**config.mk**
```make
export PLATFORM = asap7
export DESIGN_NAME = spi_multi_motor_ctrl
export DESIGN_NICKNAME = d
export VERILOG_FILES = /design/src/rtl/spi_multi_pkg.sv /design/src/rtl/spi_multi_motor_ctrl_tick.sv /design/src/rtl/spi_multi_motor_ctrl.sv
export SDC_FILE = /design/constraint.sdc
export NUM_CORES = 1
export LEC_CHECK = 0
export ABC_AREA = 0
export BUFFER_PORTS_ARGS = -buffer_cell BUFx2_ASAP7_75t_R
export CORE_UTILIZATION = 53
export CORNER = TC
export DETAILED_ROUTE_END_ITERATION = 10
export MAX_ROUTING_LAYER = M5
export PLACE_DENSITY = 0.82
export SYNTH_ARGS = -nofsm -noshare
export SYNTH_HDL_FRONTEND = slang
export SYNTH_SLANG_ARGS = --single-unit
```
**constraint.sdc**
```tcl
# times in ps, capacitances in fF
create_clock -name clk -period 290 [get_ports clk]
set_input_delay 29 -clock clk [delete_from_list [all_inputs] [get_ports clk]]
set_output_delay 29 -clock clk [all_outputs]
set_load 2 [all_outputs]
```
**src/rtl/spi_multi_pkg.sv**
```systemverilog
// Shared types and width helpers for the multi-channel PMD901 SPI master.
package spi_multi_pkg;

  typedef enum logic [1:0] {GAP, SETUP, SHIFT, HOLD} spi_state_e;

  localparam int DEF_TICK_W = $clog2(8) + 1;
  localparam int DEF_GAP_W  = $clog2(2001) + 1;

  function automatic int ch_w(input int n);
    return (n > 1) ? $clog2(n) : 1;
  endfunction

  // One spare bit so a counter loaded with its maximum never wraps.
  function automatic int cnt_w(input int max_val);
    return $clog2(max_val) + 1;
  endfunction

endpackage

```
**src/rtl/spi_multi_motor_ctrl_tick.sv**
```systemverilog
// Clock-enable divider: one-clk tick every SCLK_DIVIDER clks while en is high.
module spi_sclk_tick
  import spi_multi_pkg::*;
#(
  parameter int SCLK_DIVIDER = 8
) (
  input  logic clk,
  input  logic rstn,
  input  logic en,
  output logic tick
);

  localparam int TICK_W = cnt_w(SCLK_DIVIDER);

  logic [TICK_W-1:0] cnt;

  // Held at zero while disabled so the first tick lands SCLK_DIVIDER clks after enable.
  always_ff @(posedge clk or negedge rstn) begin
    if (!rstn) begin
      cnt <= '0;
    end else if (!en || cnt == TICK_W'(SCLK_DIVIDER - 1)) begin
      cnt <= '0;
    end else begin
      cnt <= cnt + TICK_W'(1);
    end
  end

  assign tick = en && (cnt == TICK_W'(SCLK_DIVIDER - 1));

endmodule

```
**src/rtl/spi_multi_motor_ctrl.sv**
```systemverilog
// Round-robin SPI master refreshing NUM_CH PMD901 drivers over shared sclk/mosi.
// Optional MISO capture is enabled by defining SPI_MISO_CAPTURE_EN.
module spi_multi_motor_ctrl
  import spi_multi_pkg::*;
#(
  parameter int NUM_CH          = 2,
  parameter int DATA_W          = 16,
  parameter int SCLK_DIVIDER    = 8,
  parameter int FRAME_GAP       = 2001,
  parameter int CS_N_HOLD_COUNT = 3
) (
  input  logic                      clk,
  input  logic                      rstn,
  input  logic [DATA_W-1:0]         wdata,
  input  logic [ch_w(NUM_CH)-1:0]   wsel,
  input  logic                      we,
  input  logic [NUM_CH-1:0]         dev_enable,
  input  logic [NUM_CH-1:0]         dev_bending,
  input  logic                      miso,
  output logic [NUM_CH-1:0]         park,
  output logic [NUM_CH-1:0]         bending,
  output logic                      sclk,
  output logic [NUM_CH-1:0]         cs_n,
  output logic                      mosi,
  output logic                      frame_done,
  output logic [DATA_W-1:0]         rdata,
  output logic                      rvalid,
  output logic [ch_w(NUM_CH)-1:0]   rch
);

  localparam int CH_W   = ch_w(NUM_CH);
  localparam int GAP_W  = cnt_w(FRAME_GAP);
  localparam int PH_MAX = (CS_N_HOLD_COUNT > 2 * DATA_W) ? CS_N_HOLD_COUNT : 2 * DATA_W;
  localparam int PH_W   = cnt_w(PH_MAX);

  spi_state_e        state;
  logic [GAP_W-1:0]  gap_cnt;
  logic [PH_W-1:0]   ph_cnt;
  logic [DATA_W-1:0] shadow [NUM_CH];
  logic [DATA_W-1:0] shift_q;
  logic [CH_W-1:0]   ch;
  logic              tick;
  logic              last_hold;
  logic              last_shift;
  logic              frame_end;

  spi_sclk_tick #(.SCLK_DIVIDER(SCLK_DIVIDER)) u_tick (
    .clk  (clk),
    .rstn (rstn),
    .en   (state != GAP),
    .tick (tick)
  );

  assign last_hold  = (ph_cnt == PH_W'(CS_N_HOLD_COUNT - 1));
  assign last_shift = (ph_cnt == PH_W'(2 * DATA_W - 1));
  assign frame_end  = (state == HOLD) && tick && last_hold;

  // NOTE: the shadow array is reset explicitly because an unwritten channel must send zero.
  always_ff @(posedge clk or negedge rstn) begin
    if (!rstn) begin
      for (int i = 0; i < NUM_CH; i++) shadow[i] <= '0;
    end else if (we && (int'(wsel) < NUM_CH)) begin
      shadow[wsel] <= wdata;
    end
  end

  always_ff @(posedge clk or negedge rstn) begin
    if (!rstn) begin
      park    <= '0;
      bending <= '0;
    end else begin
      park    <= dev_enable;
      bending <= dev_bending;
    end
  end

  always_ff @(posedge clk or negedge rstn) begin
    if (!rstn) begin
      state      <= GAP;
      gap_cnt    <= GAP_W'(FRAME_GAP);
      ph_cnt     <= '0;
      shift_q    <= '0;
      ch         <= '0;
      sclk       <= 1'b0;
      cs_n       <= '1;
      mosi       <= 1'b0;
      frame_done <= 1'b0;
    end else begin
      frame_done <= 1'b0;
      case (state)
        GAP: begin
          if (gap_cnt == GAP_W'(1)) begin
            state    <= SETUP;
            shift_q  <= shadow[ch];
            mosi     <= shadow[ch][DATA_W-1];
            cs_n[ch] <= 1'b0;
            ph_cnt   <= '0;
          end else begin
            gap_cnt <= gap_cnt - GAP_W'(1);
          end
        end
        SETUP: begin
          if (tick) begin
            if (last_hold) begin
              state  <= SHIFT;
              ph_cnt <= '0;
            end else begin
              ph_cnt <= ph_cnt + PH_W'(1);
            end
          end
        end
        SHIFT: begin
          if (tick) begin
            sclk <= ~sclk;
            // Falling edge advances mosi, except the last one which leaves the LSB in place.
            if (sclk && last_shift) begin
              state  <= HOLD;
              ph_cnt <= '0;
            end else begin
              if (sclk) begin
                shift_q <= shift_q << 1;
                mosi    <= shift_q[DATA_W-2];
              end
              ph_cnt <= ph_cnt + PH_W'(1);
            end
          end
        end
        HOLD: begin
          if (frame_end) begin
            state      <= GAP;
            gap_cnt    <= GAP_W'(FRAME_GAP);
            cs_n       <= '1;
            mosi       <= 1'b0;
            frame_done <= 1'b1;
            ch         <= (ch == CH_W'(NUM_CH - 1)) ? '0 : ch + CH_W'(1);
          end else if (tick) begin
            ph_cnt <= ph_cnt + PH_W'(1);
          end
        end
        default: state <= GAP;
      endcase
    end
  end

`ifdef SPI_MISO_CAPTURE_EN
  logic [DATA_W-1:0] cap_q;

  always_ff @(posedge clk or negedge rstn) begin
    if (!rstn) begin
      cap_q  <= '0;
      rdata  <= '0;
      rch    <= '0;
      rvalid <= 1'b0;
    end else begin
      rvalid <= 1'b0;
      if (state == SHIFT && tick && !sclk) begin
        cap_q <= {cap_q[DATA_W-2:0], miso};
      end
      if (frame_end) begin
        rdata  <= cap_q;
        rch    <= ch;
        rvalid <= 1'b1;
      end
    end
  end
`else
  logic unused_miso;
  assign unused_miso = miso;
  assign rdata       = '0;
  assign rch         = '0;
  assign rvalid      = 1'b0;
`endif

endmodule

```
==> results.sh, run 1 <==
export IMPL_status="completed"
export IMPL_routed_wirelength_mm=1.09
export IMPL_critical_path_end_type="flip-flop"
export IMPL_min_period_over_period=0.997
export IMPL_netlist_instances=408
export IMPL_fillers=562
export IMPL_grt_first_pass_wirelength_mm=1.81
export IMPL_clock_tree_from_tritoncts="built"
export IMPL_fmax_mhz=3460
export IMPL_fin_worst_skew_ps=4.07
export IMPL_row_count=39
export IMPL_slew_headroom=0.507
export IMPL_clkSlewWorstSetupHoldPaths_ps=23
export IMPL_grt_pass1_vias=3922
export IMPL_finalSetupTns_ps=0
export IMPL_drt_antenna_violating_nets=0
export IMPL_critPathKind="reg -> reg"
export IMPL_post_drt_wl_per_cell_um=1.62
export IMPL_ys_dominant_reg_cell="DFFASRHQNx1_ASAP7_75t_R"
export IMPL_first_pass_iters=6
export IMPL_routabilityCongestion=0.579
export IMPL_netlist_cell_type_count=37
export IMPL_post_synthesis_cell_area_um2=61.8
export IMPL_register_to_register_path_setup_slack_ps=0.9
export IMPL_seq_area_um2=30.7
export IMPL_vias=4340
export IMPL_drc_errors=0
export IMPL_slew_violations=0
export IMPL_holdCritPathClass="in -> reg"
export IMPL_cap_violations=0
export IMPL_synthArstFlopShare=1.00
export IMPL_critPathArrivalTime_ps=335
export IMPL_yosys_warnings=1
export IMPL_critPathRequiredTime_ps=336
export IMPL_cts_root_buffer="BUFx4_ASAP7_75t_R"
export IMPL_vias_per_cell=6.49
export IMPL_cts_inserted_buffers=9
export IMPL_h_tree_depth=3
export IMPL_cellPowerDensity_mw_per_mm2=7400
export IMPL_leakage_uw=0.0564
export IMPL_cts_num_sinks=81
export IMPL_drt_iter0_drc=118
export IMPL_power_ir_vdd_worst_mv=3.78
export IMPL_initial_utilization=0.546
export IMPL_insertion_delay_ps=64
export IMPL_synth_seq_area_share=0.497
export IMPL_port_buffers=32
export IMPL_min_path_cells=3
export IMPL_fp_coreArea_um2=113
export IMPL_total_routing_resource_utilization_after_global_routing=0.109
export IMPL_layout_nets=611
export IMPL_hold_viol_final=0
export IMPL_clock_period_minus_worst_slack_ps=289
export IMPL_boundaryPins=52
export IMPL_global_route_overflow_total=0
export IMPL_critPathMaxFanout=5
export IMPL_fp_dieH_um=12.8
export IMPL_max_slew_worst_pin_slew_ps=158
export IMPL_startpoint_type="flip-flop"
export IMPL_flow_area_growth_from_synthesis_pct=21.8
export IMPL_avgSynthCellArea_um2=0.151
export IMPL_yosys_register_bits=81
export IMPL_r2r_cells=8
export IMPL_setup_violations_final=0
export IMPL_totalPowerFinal_uw=557
export IMPL_diodes=0
export IMPL_die_area_um2=164
export IMPL_area_used_by_multi_input_combinational_logic_um2=26.4
export IMPL_post_route_cells_drive_above_1_share=0.345
export IMPL_hpwl_um=767
export IMPL_unrepaired_setup_endpoints_after_global_routing="true"
export IMPL_die_width_um=12.8
export IMPL_grt_start_max_net_pins=33
export IMPL_ctsLongestPathBuffers=2
==> through the flow <==
stage | instance area (µm²) | instances | hold WS (ps) | worst slack (ps) | utilization
4_1_cts | 74.1 | 654 | 0.183 | 1.66 | 0.655
2_1_floorplan | 66.0 | 505 | 2.33 | 1.74 | -
3_5_place_dp | 69.8 | 602 | 34.6 | 2.75 | 0.617
6_report | 75.2 | 669 | 3.59 | 0.916 | 0.665
3_3_place_gp | 69.8 | 602 | 34.6 | 6.04 | 0.617
5_1_grt | 75.2 | 669 | 0.129 | -4.90 | 0.665
==> cell type report <==
| class | instances | area share |
|---|---|---|
| Tap cell | 78 | 0.0302 |
| Timing Repair inverter | 1 | 0.000775 |
| Timing Repair Buffer | 107 | 0.113 |
| Clock buffer | 14 | 0.0198 |
| Inverter | 28 | 0.0169 |
| Tie cell | 99 | 0.0576 |
| Multi-Input combinational cell | 259 | 0.351 |
| Sequential cell | 81 | 0.408 |
| Clock inverter | 2 | 0.00194 |
==> kinds of logic (layout without fill, tap and decap cells) <==
kind of cell              Yosys count  in the layout  synth area share
other                               2             99           0.00142
and+or+nand+nor                   139            139             0.207
AOI/OAI and AO/OA                 108            108             0.189
xor gates and xnor gates           12             12            0.0312
DFF                                81             81             0.497
buffers and inverters              66            152            0.0737
==> what timing repair did <==
| item | 4_1_cts | 5_1_grt |
|---|---|---|
| setup buffers | 0 | 3 |
| gates resized for setup | 0 | 1 |
| endpoints found under the hold margin | 57 | 14 |
| hold buffers | 36 | 11 |
| setup endpoints to repair | 0 | 15 |
==> final timing paths <==
kind                                   startpoint                     end
hold reg to reg            shift_q[2]$_DFFE_PN0P_  shift_q[2]$_DFFE_PN0P_
setup / recovery            ph_cnt[4]$_DFFE_PN0P_  gap_cnt[0]$_DFFE_PN1P_
min in group asynchronous                    rstn  gap_cnt[5]$_DFFE_PN0P_
max in group asynchronous                    rstn  shadow[10]$_DFFE_PN0P_
hold / removal                          wdata[14]  shadow[14]$_DFFE_PN0P_
setup reg to reg            ph_cnt[4]$_DFFE_PN0P_  gap_cnt[0]$_DFFE_PN1P_
==> critical path, stage by stage (launching register included) <==
cell and delay [ps]:
DFFASRHQNx1_ASAP7_75t_R 63, BUFx3_ASAP7_75t_R 24, AND4x1_ASAP7_75t_R 38, AND3x1_ASAP7_75t_R 32, NAND2x1_ASAP7_75t_R 13, OR3x2_ASAP7_75t_R 45
INVx4_ASAP7_75t_R 14, OR3x1_ASAP7_75t_R 18, OA21x2_ASAP7_75t_R 22
==> metal layers <==
metal / up-vias / GRT usage / wire length [µm]
M7: - / - / 0
M6: 0 / - / 0
M5: 0 / 0.0296 / 33
M4: 40 / 0.0175 / 102
M3: 298 / 0.163 / 540
M2: 2363 / 0.201 / 408
M1: 1639 / - / -
==> state kept, by name (all words and copies together) (netlist names) <==
| register | cells |
|---|---|
| cs_n | 2 |
| park | 2 |
| frame_done | 1 |
| ph_cnt | 6 |
| ch | 1 |
| shift_q | 15 |
| mosi | 1 |
| shadow | 32 |
| sclk | 1 |
| gap_cnt | 12 |
| u_tick.cnt | 4 |
| state | 2 |
| bending | 2 |
==> layout by cell type (no fill, tap or decap), types with 3 or more instances in the layout <==
master	synthesis	final
BUFx3_ASAP7_75t_R	1	23
BUFx2_ASAP7_75t_R	31	82
AND2x2_ASAP7_75t_R	30	30
AND4x1_ASAP7_75t_R	6	6
NAND2x1_ASAP7_75t_R	15	15
TIEHIx1_ASAP7_75t_R	1	81
OR2x2_ASAP7_75t_R	4	4
BUFx6f_ASAP7_75t_R	3	5
BUFx4_ASAP7_75t_R	0	9
AO21x1_ASAP7_75t_R	38	38
NOR2x1_ASAP7_75t_R	31	31
AND3x1_ASAP7_75t_R	33	33
DFFASRHQNx1_ASAP7_75t_R	81	81
OAI21x1_ASAP7_75t_R	5	5
NAND3x1_ASAP7_75t_R	3	3
OA21x2_ASAP7_75t_R	24	24
OR3x1_ASAP7_75t_R	7	6
AO221x1_ASAP7_75t_R	16	16
XOR2x2_ASAP7_75t_R	4	4
INVx1_ASAP7_75t_R	27	27
OA211x2_ASAP7_75t_R	3	3
AOI21x1_ASAP7_75t_R	17	17
TIELOx1_ASAP7_75t_R	1	18
XNOR2x2_ASAP7_75t_R	8	8
==> synthesized netlist by cell type, types with 3 or more instances <==
library cell,instances,area (µm²)
AO221x1_ASAP7_75t_R,16,2.33
OR3x1_ASAP7_75t_R,7,0.612
AND2x2_ASAP7_75t_R,30,2.62
BUFx6f_ASAP7_75t_R,3,0.437
XNOR2x2_ASAP7_75t_R,8,1.28
OA21x2_ASAP7_75t_R,24,2.45
NOR2x1_ASAP7_75t_R,31,2.71
AND3x1_ASAP7_75t_R,33,2.89
OAI21x1_ASAP7_75t_R,5,0.583
NAND3x1_ASAP7_75t_R,3,0.481
AO21x1_ASAP7_75t_R,38,3.32
INVx1_ASAP7_75t_R,27,1.18
XOR2x2_ASAP7_75t_R,4,0.642
AOI21x1_ASAP7_75t_R,17,1.98
OA211x2_ASAP7_75t_R,3,0.350
AND4x1_ASAP7_75t_R,6,0.612
OR2x2_ASAP7_75t_R,4,0.350
DFFASRHQNx1_ASAP7_75t_R,81,30.7
BUFx2_ASAP7_75t_R,31,2.26
NAND2x1_ASAP7_75t_R,15,1.31
==> where the power goes <==
| group | total, µW | switching, µW | leakage, µW | internal [µW] |
|---|---|---|---|---|
| Sequential | 262 | 12.1 | 0.0133 | 250 |
| Clock | 198 | 107 | 0.00191 | 91.5 |
| Combinational | 96.6 | 44.5 | 0.0413 | 52.0 |
| Total | 557 | 163 | 0.0564 | 393 |
Note: power is estimated with default switching activity, not from simulation.
==> inputs of run 2 (changes only) <==
--- a/config.mk
+++ b/config.mk
@@ -11,7 +11,7 @@
 export CORNER = TC
 export DETAILED_ROUTE_END_ITERATION = 10
 export MAX_ROUTING_LAYER = M5
-export PLACE_DENSITY = 0.82
+export PLACE_DENSITY = 0.86
 export SYNTH_ARGS = -nofsm -noshare
 export SYNTH_HDL_FRONTEND = slang
 export SYNTH_SLANG_ARGS = --single-unit
==> results.sh, run 2 (synthesis gave the netlist of run 1 again) <==
export IMPL_place_area_um2=69.6
export IMPL_drc_errors=0
export IMPL_power_ir_vdd_worst_mv=3.54
export IMPL_fp_coreArea_um2=113
export IMPL_cap_violations=0
export IMPL_drt_antenna_violating_nets=0
export IMPL_preCtsSetupSlack_ps=-2.01
export IMPL_status="completed"
export IMPL_die_width_um=12.8
export IMPL_initial_utilization=0.546
export IMPL_setup_violations_final=0
export IMPL_fmax_mhz=3460
export IMPL_unrepaired_setup_endpoints_after_global_routing="true"
export IMPL_flow_area_growth_from_synthesis_pct=21.6
export IMPL_grt_pass1_vias=4055
export IMPL_grt_start_max_net_pins=57
export IMPL_largest_register_ffs=32
export IMPL_global_route_overflow_total=0
export IMPL_critPathArrivalTime_ps=335
export IMPL_grt_first_pass_wirelength_mm=1.88
export IMPL_startpoint_type="flip-flop"
export IMPL_total_routing_resource_utilization_after_global_routing=0.114
export IMPL_critPathMaxFanout=7
export IMPL_die_area_um2=164
export IMPL_dr_wl_m3_um=606
export IMPL_clock_period_minus_worst_slack_ps=289
export IMPL_slew_violations=0
export IMPL_wirelength_m2_um=397
export IMPL_fillers=547
export IMPL_register_to_register_path_setup_slack_ps=0.9
export IMPL_m4WireLength_um=121
export IMPL_port_buffers=32
export IMPL_final_setup_worst_slack_ps=0.871
export IMPL_maxUsedRoutingLayer="M5"
export IMPL_post_route_cells_drive_above_1_share=0.343
export IMPL_final_hold_slack_ps=2.02
export IMPL_cellPowerDensity_mw_per_mm2=7540
export IMPL_post_drt_wl_per_cell_um=1.75
export IMPL_max_slew_worst_pin_slew_ps=149
export IMPL_slew_headroom=0.536
export IMPL_cts_root_buffer="BUFx4_ASAP7_75t_R"
export IMPL_first_pass_iters=5
export IMPL_routed_wirelength_mm=1.17
export IMPL_min_period_over_period=0.997
export IMPL_hpwl_um=772
export IMPL_registers_top_by_ff_count="shadow"
export IMPL_boundaryPins=52
export IMPL_critical_path_end_type="flip-flop"
export IMPL_holdCritPathClass="in -> reg"
export IMPL_largest_registers="shadow x32, shift_q x15, gap_cnt x12"
export IMPL_vias=4418
export IMPL_most_common_layout_cells="DFFASRHQNx1_ASAP7_75t_R, TIEHIx1_ASAP7_75t_R, BUFx2_ASAP7_75t_R, AO21x1_ASAP7_75t_R, AND3x1_ASAP7_75t_R"
export IMPL_insertion_delay_ps=64
export IMPL_leakage_uw=0.0560
export IMPL_layout_nets=610
export IMPL_ctsLongestPathBuffers=2
export IMPL_cts_inserted_buffers=9
export IMPL_h_tree_depth=3
export IMPL_cts_num_sinks=81
export IMPL_hold_viol_final=0
export IMPL_row_count=39
export IMPL_clock_tree_from_tritoncts="built"
export IMPL_fin_area_um2=75.1
export IMPL_fin_worst_skew_ps=4.50
export IMPL_critPathKind="reg -> reg"
export IMPL_vias_per_cell=6.62
export IMPL_diodes=0
export IMPL_drt_iter0_drc=84
export IMPL_routabilityCongestion=0.589
export IMPL_critPathRequiredTime_ps=336
export IMPL_fp_dieH_um=12.8
export IMPL_clkSlewWorstSetupHoldPaths_ps=25
## run 2: cell types whose count changed in the layout (fill, tap and decap cells not counted)
cell and delta:
OR3x2_ASAP7_75t_R -1, BUFx2_ASAP7_75t_R -1, BUFx8_ASAP7_75t_R +1, AO32x2_ASAP7_75t_R +1, BUFx6f_ASAP7_75t_R -2, AO32x1_ASAP7_75t_R -1
OR3x1_ASAP7_75t_R +1, BUFx3_ASAP7_75t_R -1, INVx2_ASAP7_75t_R -1, BUFx4f_ASAP7_75t_R +2
## run 2: routing by layer
layer / vias up / global-route usage
M1: 1636 / -
M2: 2394 / 0.200
M3: 337 / 0.181
M4: 51 / 0.0138
M5: 0 / 0.0329
M6: 0 / -
M7: - / -
## run 2: critical path, cell delays in order (launching register included)
cell and delay, ps:
DFFASRHQNx1_ASAP7_75t_R 66, OR5x1_ASAP7_75t_R 58, OR3x1_ASAP7_75t_R 36, AO32x2_ASAP7_75t_R 48, BUFx4f_ASAP7_75t_R 28, AND3x1_ASAP7_75t_R 20, AOI21x1_ASAP7_75t_R 13
## run 2: area by class of cell
type / instances / area (µm²) / share of cell area
timing repair buffer: 107 / 8.43 / 0.112
multi-input combinational: 259 / 26.4 / 0.352
tie: 99 / 4.33 / 0.0577
sequential: 81 / 30.7 / 0.409
clock inverter: 2 / 0.146 / 0.00194
inverter: 28 / 1.27 / 0.0169
clock buffer: 13 / 1.52 / 0.0202
tap: 78 / 2.27 / 0.0303
## run 2: report_power, final
part | switching (µW) | internal (µW)
Sequential | 12.5 | 250
Combinational | 46.1 | 52.2
Clock | 109 | 96.4
## run 2: path summary, 6_finish.rpt
kind | start | depth (start not counted) | endpoint
worst max-delay path | ph_cnt[0]$_DFFE_PN0P_ | 6 | shift_q[12]$_DFFE_PN0P_
worst min-delay path | wdata[3] | 3 | shadow[3]$_DFFE_PN0P_
worst max register to register | ph_cnt[0]$_DFFE_PN0P_ | 6 | shift_q[12]$_DFFE_PN0P_
worst min register to register | cs_n[1]$_DFFE_PN1P_ | 1 | cs_n[1]$_DFFE_PN1P_
max in group asynchronous | rstn | 4 | gap_cnt[4]$_DFFE_PN1P_
min in group asynchronous | rstn | 4 | gap_cnt[1]$_DFFE_PN0P_
## run 2: per-stage QoR
step / TNS (ps) / instances / util / power [µW]
finish: 0 / 667 / 0.664 / 566
detailed placement: -2.01 / 601 / 0.615 / 354
CTS: -1.30 / 651 / 0.652 / 563
floorplan: 0 / 505 / - / 339
global route: -35.5 / 667 / 0.664 / 584
global placement: 0 / 601 / 0.615 / 352
## run 2: repair_timing
action,in CTS,in global routing
pin swaps,1,4
endpoints found under the hold margin,48,20
setup endpoints to repair,4,16
gates resized for setup,0,4
hold buffers,35,13
setup buffers,0,2
cloned,0,1
